===== src/rtl/seq_pkg.sv =====
// Shared types and constants for the instruction sequencer: opcode and FSM
// state enums, instruction field positions and flag bit indices.
package seq_pkg;

    localparam int OP_HI  = 31;
    localparam int OP_LO  = 28;
    localparam int RS_HI  = 27;
    localparam int RS_LO  = 24;
    localparam int RT_HI  = 23;
    localparam int RT_LO  = 20;
    localparam int RD_HI  = 19;
    localparam int RD_LO  = 16;
    localparam int IMM_HI = 15;
    localparam int IMM_LO = 0;

    // Bit positions of the flags output, packed as {Z, N, C, V}
    localparam int FLAG_Z = 3;
    localparam int FLAG_N = 2;
    localparam int FLAG_C = 1;
    localparam int FLAG_V = 0;

    typedef enum logic [3:0] {
        OP_ADD  = 4'd0,
        OP_SUB  = 4'd1,
        OP_AND  = 4'd2,
        OP_OR   = 4'd3,
        OP_XOR  = 4'd4,
        OP_SLL  = 4'd5,
        OP_SRL  = 4'd6,
        OP_SRA  = 4'd7,
        OP_ADDI = 4'd8,
        OP_SLT  = 4'd9,
        OP_NOT  = 4'd10,
        OP_LUI  = 4'd11,
        OP_NOP  = 4'd15
    } opcode_e;

    typedef enum logic [1:0] {
        S_IDLE = 2'd0,
        S_READ = 2'd1,
        S_EXEC = 2'd2,
        S_WB   = 2'd3
    } state_e;

endpackage


===== src/rtl/seq_alu.sv =====
// Combinational ALU for the sequencer. Add, sub and addi share one 33-bit
// adder so carry and overflow come from a single sum.
module seq_alu
    import seq_pkg::*;
(
    input  opcode_e     op,
    input  logic [31:0] a,
    input  logic [31:0] b,
    input  logic [15:0] imm,
    output logic [31:0] result,
    output logic        c,
    output logic        v,
    output logic        illegal
);

    logic [31:0] addend;
    logic [32:0] sum;

    // SUB folds into the adder as a + ~b + 1, so C=1 means no borrow
    always_comb begin
        addend = b;
        if (op == OP_SUB) begin
            addend = ~b;
        end else if (op == OP_ADDI) begin
            addend = {{16{imm[15]}}, imm};
        end
        sum = {1'b0, a} + {1'b0, addend} + {32'd0, (op == OP_SUB)};
    end

    always_comb begin
        result  = 32'd0;
        c       = 1'b0;
        v       = 1'b0;
        illegal = 1'b0;
        case (op)
            OP_ADD, OP_SUB, OP_ADDI: begin
                result = sum[31:0];
                c      = sum[32];
                v      = (a[31] == addend[31]) && (sum[31] != a[31]);
            end
            OP_AND:  result = a & b;
            OP_OR:   result = a | b;
            OP_XOR:  result = a ^ b;
            OP_SLL:  result = a << b[4:0];
            OP_SRL:  result = a >> b[4:0];
            OP_SRA:  result = $unsigned($signed(a) >>> b[4:0]);
            OP_SLT:  result = {31'd0, ($signed(a) < $signed(b))};
            OP_NOT:  result = ~a;
            OP_LUI:  result = {imm, 16'd0};
            OP_NOP:  result = 32'd0;
            default: illegal = 1'b1;
        endcase
    end

endmodule


===== src/rtl/instr_sequencer.sv =====
// Four-state execute sequencer driving the 16x32 register bank.
// Optional flags register enabled by defining INSTR_SEQUENCER_FLAGS_EN.
module instr_sequencer
    import seq_pkg::*;
#(
    parameter int WIDTH = 32,
    parameter int RADDR = 4
) (
    input  logic             clk,
    input  logic             rst,
    input  logic             instr_valid,
    input  logic [31:0]      instr,
    output logic             instr_ready,
    input  logic [WIDTH-1:0] a,
    input  logic [WIDTH-1:0] b,
    output logic             rd1,
    output logic             rd2,
    output logic [RADDR-1:0] src1,
    output logic [RADDR-1:0] src2,
    output logic [RADDR-1:0] dest,
    output logic             wr,
    output logic [WIDTH-1:0] z,
    output logic             busy,
    output logic             err,
    output logic [3:0]       flags,
    output state_e           dbg_state
);

    // Handshake: an instruction transfers on a posedge where instr_valid and
    // instr_ready are both high; instr_ready is high only in IDLE.
    state_e           state_q, state_d;
    logic [31:0]      ir_q, ir_d;
    logic [WIDTH-1:0] z_q, z_d;
    logic             err_q, err_d;

    opcode_e          ir_op;
    logic [31:0]      alu_result;
    logic             alu_c, alu_v, alu_illegal;

    assign ir_op = opcode_e'(ir_q[OP_HI:OP_LO]);

    seq_alu u_alu (
        .op      (ir_op),
        .a       (a),
        .b       (b),
        .imm     (ir_q[IMM_HI:IMM_LO]),
        .result  (alu_result),
        .c       (alu_c),
        .v       (alu_v),
        .illegal (alu_illegal)
    );

    always_ff @(posedge clk or posedge rst) begin
        if (rst) begin
            state_q <= S_IDLE;
            ir_q    <= 32'd0;
            z_q     <= '0;
            err_q   <= 1'b0;
        end else begin
            state_q <= state_d;
            ir_q    <= ir_d;
            z_q     <= z_d;
            err_q   <= err_d;
        end
    end

    always_comb begin
        state_d = state_q;
        ir_d    = ir_q;
        z_d     = z_q;
        err_d   = err_q;
        case (state_q)
            S_IDLE: begin
                if (instr_valid) begin
                    ir_d    = instr;
                    err_d   = 1'b0;
                    state_d = S_READ;
                end
            end
            S_READ: state_d = S_EXEC;
            S_EXEC: begin
                z_d = alu_result;
                if (alu_illegal) begin
                    err_d   = 1'b1;
                    state_d = S_IDLE;
                end else begin
                    state_d = S_WB;
                end
            end
            default: state_d = S_IDLE;
        endcase
    end

    // Controls decode straight from the reset-cleared state so rst drops them at once
    assign instr_ready = (state_q == S_IDLE);
    assign busy        = (state_q != S_IDLE);
    assign rd1         = (state_q == S_READ);
    assign rd2         = (state_q == S_READ);
    assign src1        = ir_q[RS_HI:RS_LO];
    assign src2        = ir_q[RT_HI:RT_LO];
    assign dest        = ir_q[RD_HI:RD_LO];
    assign wr          = (state_q == S_WB) && (dest != '0) && (ir_op != OP_NOP);
    assign z           = z_q;
    assign err         = err_q;
    assign dbg_state   = state_q;

`ifdef INSTR_SEQUENCER_FLAGS_EN
    logic [3:0] flags_q, flags_d;
    logic       res_zero;

    assign res_zero = (alu_result == 32'd0);

    always_comb begin
        flags_d = flags_q;
        if (state_q == S_EXEC && !alu_illegal) begin
            case (ir_op)
                OP_ADD, OP_SUB, OP_ADDI: begin
                    flags_d[FLAG_Z] = res_zero;
                    flags_d[FLAG_N] = alu_result[31];
                    flags_d[FLAG_C] = alu_c;
                    flags_d[FLAG_V] = alu_v;
                end
                OP_AND, OP_OR, OP_XOR, OP_NOT: begin
                    flags_d[FLAG_Z] = res_zero;
                    flags_d[FLAG_N] = alu_result[31];
                    flags_d[FLAG_C] = 1'b0;
                    flags_d[FLAG_V] = 1'b0;
                end
                default: flags_d = flags_q;
            endcase
        end
    end

    always_ff @(posedge clk or posedge rst) begin
        if (rst) begin
            flags_q <= 4'd0;
        end else begin
            flags_q <= flags_d;
        end
    end

    assign flags = flags_q;
`else
    logic unused_alu_cv;
    assign unused_alu_cv = alu_c ^ alu_v;
    assign flags         = 4'd0;
`endif

endmodule

===== config.mk =====
export PLATFORM = ihp-sg13g2
export DESIGN_NAME = instr_sequencer
export DESIGN_NICKNAME = d
export VERILOG_FILES = /design/src/rtl/seq_pkg.sv /design/src/rtl/seq_alu.sv /design/src/rtl/instr_sequencer.sv
export SDC_FILE = /design/constraint.sdc
export NUM_CORES = 1
export LEC_CHECK = 0
export BUFFER_PORTS_ARGS = -buffer_cell sg13g2_buf_2
export CAP_MARGIN = 20
export CORE_MARGIN = 30
export CORE_UTILIZATION = 60
export DETAILED_ROUTE_END_ITERATION = 8
export HOLD_SLACK_MARGIN = 0.02
export PLACE_DENSITY_LB_ADDON = 0.1
export REMOVE_ABC_BUFFERS = 1
export SETUP_SLACK_MARGIN = 0.15
export SLEW_MARGIN = 40
export SYNTH_ARGS = -nofsm -noshare
export SYNTH_HDL_FRONTEND = slang
export SYNTH_SLANG_ARGS = --single-unit

===== constraint.sdc =====
create_clock -name clk -period 3.4 [get_ports clk]
set_input_delay 0.17 -clock clk [delete_from_list [all_inputs] [get_ports clk]]
set_output_delay 0.17 -clock clk [all_outputs]
set_load 0.1 [all_outputs]

Yosys cells after proc, flatten, opt, wreduce, memory -nomap -nowiden

Index checks and enable logic that the tools add are counted.

Output and inout bits: 56
Register bits: 67
Logic and storage cells: 53
Bits of input ports: 99

Shift-type cells: 3
Multiplexer cells: 9
Eq/ne operators: 18
Reductions and logical operators: 11
Magnitude comparators: 1
Bitwise operators: 5
Add/sub/neg operators: 2

Operators with widths:

| operator                                      | count |
|---|---|
| case mux 32 bit (10 select lines)             | 1 |
| 2-to-1 mux 32 bit                             | 2 |
| NOT 32 bit                                    | 2 |
| adder 32 x 1 -> 32 bit                        | 1 |
| adder 32 bit                                  | 1 |
| bitwise AND 32 bit                            | 1 |
| less-than comparator 32 bit                   | 1 |
| OR 32 bit                                     | 1 |
| left shift 32 x 5 -> 32 bit                   | 1 |
| right shift 32 x 5 -> 32 bit                  | 1 |
| >>> shifter 32 x 5 -> 32 bit                  | 1 |
| XOR 32 bit                                    | 1 |
| == test 4 bit, second input constant          | 5 |
| == test 4 x 3 -> 1 bit, second input constant | 4 |
| OR reduction 13 bit                           | 1 |
| == test 4 x 2 -> 1 bit, second input constant | 2 |
| case mux 2 bit (3 select lines)               | 1 |
| == test 2 bit, second input constant          | 2 |
| == test 4 x 1 -> 1 bit, second input constant | 1 |
| zero test 4 bit                               | 1 |
| 2-to-1 mux 2 bit                              | 2 |
| != test 2 bit, second input constant          | 2 |
| != test 4 bit, second input constant          | 1 |
| nonzero test 2 bit                            | 2 |
| other kinds (9)                               | 11 |

Longest topological paths before layout

Depth in word-level cells: 6
Depth in mapped cells: 21
Depth with buffers taken out: 14

By module

Synthesis repeated with hierarchy kept, for this count alone.

Cell total of the unflattened synthesis: 1719
Area total of the unflattened synthesis: 20131.6 µm²

By module, submodules not included:

| module          | seq. area each (µm²) | times used | area each (µm²) | cells an instance |
|---|---|---|---|---|
| seq_alu         | 0.0                  | 1          | 15187.4         | 1546 |
| instr_sequencer | 3282.2               | 1          | 4944.2          | 173 |

Worst setup path after synthesis

Ideal clock, no wire load.

Path kind: reg-to-reg
Start point: register ir_q[29]
End point: register z_q[29] (netlist: z[29])
Arrival: 2288 ps
Stages on the path, launching flop included: 20
Clock period less this slack: 2414 ps
Library setup time: 126 ps
Data required time: 3274 ps
Path buffers: 5
Path slack: 986 ps
Path through: dfrbpq_1 or2_1 buf_8 o21ai_1 a221oi_1 buf_2 o21ai_1 a21o_1 buf_4 a22oi_1 o21ai_1 buf_4 a21o_1 buf_4 nand3b_1 a21oi_2 a221oi_1 a221oi_1 mux2_1 nor3_2

Longest elaborated chain between the ends: 6
Elaborated cells between the ends (all ways): 18
Classes of those cells: add/sub: 2; eq/ne: 11; mux: 3; reduce/logical: 2

RTL lines:

| item                                  | RTL line                     | source |
|---|---|---|
| start, declared                       | instr_sequencer.sv:32        | `logic [31:0] ir_q, ir_d;` |
| start signal, assigned                | instr_sequencer.sv:61        | `ir_q <= ir_d;` |
| == test 4 bit                         | seq_alu.sv:24, seq_alu.sv:35 |  |
| 2-to-1 mux 32 bit                     | seq_alu.sv:24                | `end else if (op == OP_ADDI) begin` |
| 2-to-1 mux 32 bit                     | seq_alu.sv:22                | `if (op == OP_SUB) begin` |
| adder 32 bit                          | seq_alu.sv:27                | `sum = {1'b0, a} + {1'b0, addend} + {32'd0, (op == OP_SUB)};` |
| adder 32 x 1 -> 32 bit                | seq_alu.sv:27                |  |
| case mux 32 bit (10 select lines) (*) | seq_alu.sv:35                | `case (op)` |
| end signal, assigned                  | instr_sequencer.sv:62        | `z_q <= z_d;` |
| end, declared                         | instr_sequencer.sv:33        | `logic [WIDTH-1:0] z_q, z_d;` |

Mark *: on every way between the ends. The rest lies on a longest branch, timed or not.
A chain may end at the register's enable or synchronous reset.

Worst setup path after layout

Start point: register ir_q[29]
End point: register z_q[13] (netlist: z[13])

Same word-level chain as after synthesis.

==> results_dict.tcl <==
set metrics [dict create \
    status "complete, but fails checks" \
    violations "fanout limit" \
    metal2_usage_pct 31.6 \
    grt_pass1_wl_um 97100 \
    numPortBuffers 150 \
    cp.arrival_ns 3.26 \
    worst_slack_ns 0.313 \
    grt_pass1_vias 13250 \
    clockPowerShare_pct 12.4 \
    yosys_warnings 1 \
    rows 49 \
    min_period_over_period_pct 90.8 \
    clockBufferDepth 2 \
    dieWidth_um 246 \
    initial_core_util_pct 60.5 \
    pwr_density_cell_nw_per_um2 375 \
    synth_area_um2 20900 \
    fin_area_um2 22600 \
    routabilityCongestion 0.633 \
    finalSetupViolations 0 \
    avgSynthCellArea_um2 11.5 \
    cp_slowest_cell "a221oi_1" \
    ctsHtreeMaxLevel 4 \
    drc 0 \
    rsz0062_at_grt "no" \
    r2r_setup_slack_ns 0.31 \
    dieArea_um2 60800 \
    min-delay-start "instr[26]" \
    comb_power_share_pct 65.5 \
    crit_family "compound AO/OA/AOI/OAI gates" \
    antenna_found_initial 0 \
    worstSetupEndpointType "flop" \
    path_clk_slew_ns 0.03 \
    max_freq_ghz 0.324 \
    diodes 0 \
    cts_tree "done" \
    wirelength_um 66900 \
    drt_iter0_markers 1541 \
    dr.pass1.iters 5 \
    grtUsagemetal4_pct 1.16 \
    ant_nets 0 \
    hold_viol 0 \
    r2r_end "z[13]$_DFFE_PP0P_" \
    synth-seq-cells 67 \
    critical_path_class "reg2reg" \
    synth_cells 1822 \
    core-area_um2 34500 \
    ioPinCount 155 \
    routedWlPerCell_um 33.9 \
    worst_setup_path_start_kind "flop" \
    slowest_delay_ns 0.30 \
    cts_root_buf "buf_8" \
    numCtsBuffers 17 \
    leakagePower_nw 843 \
    cp_max_fo 8 \
    busiest_layer "Metal2" \
    post_cts_resized 0 \
    final_nets 2064 \
    hold_class "in2reg" \
    p_sw_share_pct 51.9 \
    vdd_drop_max_v 0.00850 \
    grt_util_metal3_pct 23.9 \
    fin_worst_skew_ns 0.0111 \
    hold_depth 2 \
    hold-path-endpoint "ir_q[26]$_DFFE_PP0P_" \
    fillers 1974 \
    placed_area_um2 21400 \
    place_ws_ns 0.381 \
    maxCapViolations 0 \
    tapCellCount 0 \
    period_needed_ns 3.09 \
    ys_seq_area_share_pct 15.7 \
    grt_usage_pct 14.0 \
    r2r_start "ir_q[29]$_DFFE_PP0P_" \
    dp_hpwl_um 55500 \
    avgViaCountPerCell 7.21 \
    slew_headroom_pct 79.8 \
    worstPathCellList "or2_1 -> buf_1 -> o21ai_1 -> a221oi_1 -> o21ai_1 -> a21o_1 -> a221oi_1 -> nor2_2 -> a21oi_1 -> a21o_1 -> a22oi_1 -> nor3_2 -> xor2_1 -> a221oi_1 -> o21ai_1" \
    drv_slew 0 \
    tightest_slew_ns 0.507 \
    seq_power_share_pct 22.1 \
    yosysUniqueCellTypes 40 \
    via_count 14244 \
    layout-drive-gt1-share_pct 9.67 \
    cts_num_sinks 67 \
    insertion_delay_ns 0.31 \
    grt_max_degree 17 \
    switchingPower_w 0.00440 \
    reg2reg_depth 15 \
    internal_power_w 0.00408 \
    final_common_cell "o21ai_1" \
    required_ns 3.57 \
    layout_common_cells "o21ai_1, buf_1, nor2_1" \
    path_buf_inv 1 \
    die_height_um 246 \
    drv_fanout 1 \
    syn_to_final_growth_pct 8.37 \
    crit_start "ir_q[29]$_DFFE_PP0P_" \
    grt-ovfl-total 0 \
]
layout make-up:
cell class | count | area (um^2) | share of cell area (%)
sequential | 67 | 3280 | 14.5
inverter | 93 | 517 | 2.29
clock inverter | 13 | 70.8 | 0.313
timing repair buffer | 368 | 3160 | 14.0
multi-input combinational | 1414 | 14800 | 65.5
tie | 4 | 29.0 | 0.128
clock buffer | 17 | 749 | 3.31
worst max-delay path by stage:
stage | end | cells past startpoint
6_report | z[13]$_DFFE_PP0P_ | 15
4_1_cts | z[29]$_DFFE_PP0P_ | 15
3_3_place_gp | z[29]$_DFFE_PP0P_ | 15
2_1_floorplan | z[29]$_DFFE_PP0P_ | 14
3_5_place_dp | z[29]$_DFFE_PP0P_ | 17
5_1_grt | z[29]$_DFFE_PP0P_ | 18
layer usage:
layer	wire length, um	up-vias
Metal1	-	6602
Metal2	27700	6555
Metal3	31700	1034
Metal4	7020	53
Metal5	562	-
power groups by stage:
stage | Sequential, W | Clock (W) | Combinational [W]
3_5_place_dp | 0.00188 | 0 | 0.00536
5_1_grt | 0.00191 | 0.00111 | 0.00592
4_1_cts | 0.00187 | 0.00107 | 0.00540
6_report | 0.00187 | 0.00105 | 0.00556
2_1_floorplan | 0.00285 | 0 | 0.00280
3_3_place_gp | 0.00187 | 0 | 0.00530
stage by stage:
stage          std cells  total power, W  utilization (%)  setup TNS (ns)  hold slack (ns)
2_1_floorplan       1578         0.00565                -           -1.83            0.301
3_3_place_gp        1922         0.00717             62.1               0            0.271
3_5_place_dp        1922         0.00724             62.1               0            0.277
4_1_cts             1952         0.00833             64.4               0           0.0243
5_1_grt             1976         0.00893             65.5               0           0.0210
6_report            1976         0.00848             65.5               0           0.0616
worst register-to-register path: stages, from the launching register on:
cell,delay (ns)
dfrbpq_1,0.24
or2_1,0.20
buf_1,0.20
o21ai_1,0.10
a221oi_1,0.30
o21ai_1,0.17
a21o_1,0.18
a221oi_1,0.24
nor2_2,0.15
a21oi_1,0.18
a21o_1,0.18
a22oi_1,0.11
nor3_2,0.15
xor2_1,0.26
a221oi_1,0.18
o21ai_1,0.11
cells in the mapped netlist:
cell,instances,share of area (%)
a22oi_1,67,3.5
tielo,1,0.035
or2_1,30,1.3
nand2b_1,42,1.8
and4_1,3,0.21
nor2_2,3,0.16
nand4_1,15,0.78
a221oi_1,66,4.6
nor2_1,189,6.6
or3_1,12,0.73
buf_1,191,6.6
inv_4,1,0.052
mux2_1,143,12
nand3b_1,5,0.30
xnor2_1,47,3.3
nand2_2,1,0.052
o21ai_1,228,9.9
a21oi_1,151,6.6
or4_1,5,0.35
nor4_1,14,0.73
buf_2,31,1.3
dfrbpq_1,67,16
nor3_2,4,0.31
inv_1,89,2.3
inv_2,3,0.10
nand3_1,52,2.3
buf_8,11,1.2
nand2b_2,1,0.070
a21oi_2,2,0.14
nor3_1,32,1.4
mux4_1,3,0.55
nor2b_1,51,2.2
buf_4,10,0.70
nand2_1,158,5.5
and2_1,29,1.3
a21o_1,33,2.0
and3_1,6,0.37
buf_16,4,0.87
xor2_1,20,1.4
nor4_2,2,0.21
what timing repair did:
item                                   CTS  global route
setup buffers                            0             4
setup endpoints to repair                0             2
hold buffers                             0            20
endpoints found under the hold margin    0            20
flip-flops by register name (all words and copies together) (netlist names):
| register | flops |
|---|---|
| ir_q | 32 |
| z | 32 |
| err | 1 |
| dbg_state | 2 |
cell families (layout without fill, tap and decap cells):
kind of cell    Yosys count  after routing  share of synthesized area, %
other cells               1              4                        0.0348
mux                     146            146                          13.0
xor+xnor                 67             67                          4.66
flops                    67             67                          15.7
simple gates            654            654                          26.6
buf+inv                 340            491                          13.3
compound gates          547            547                          26.7
No activity file was read; power rests on OpenSTA's default activity.
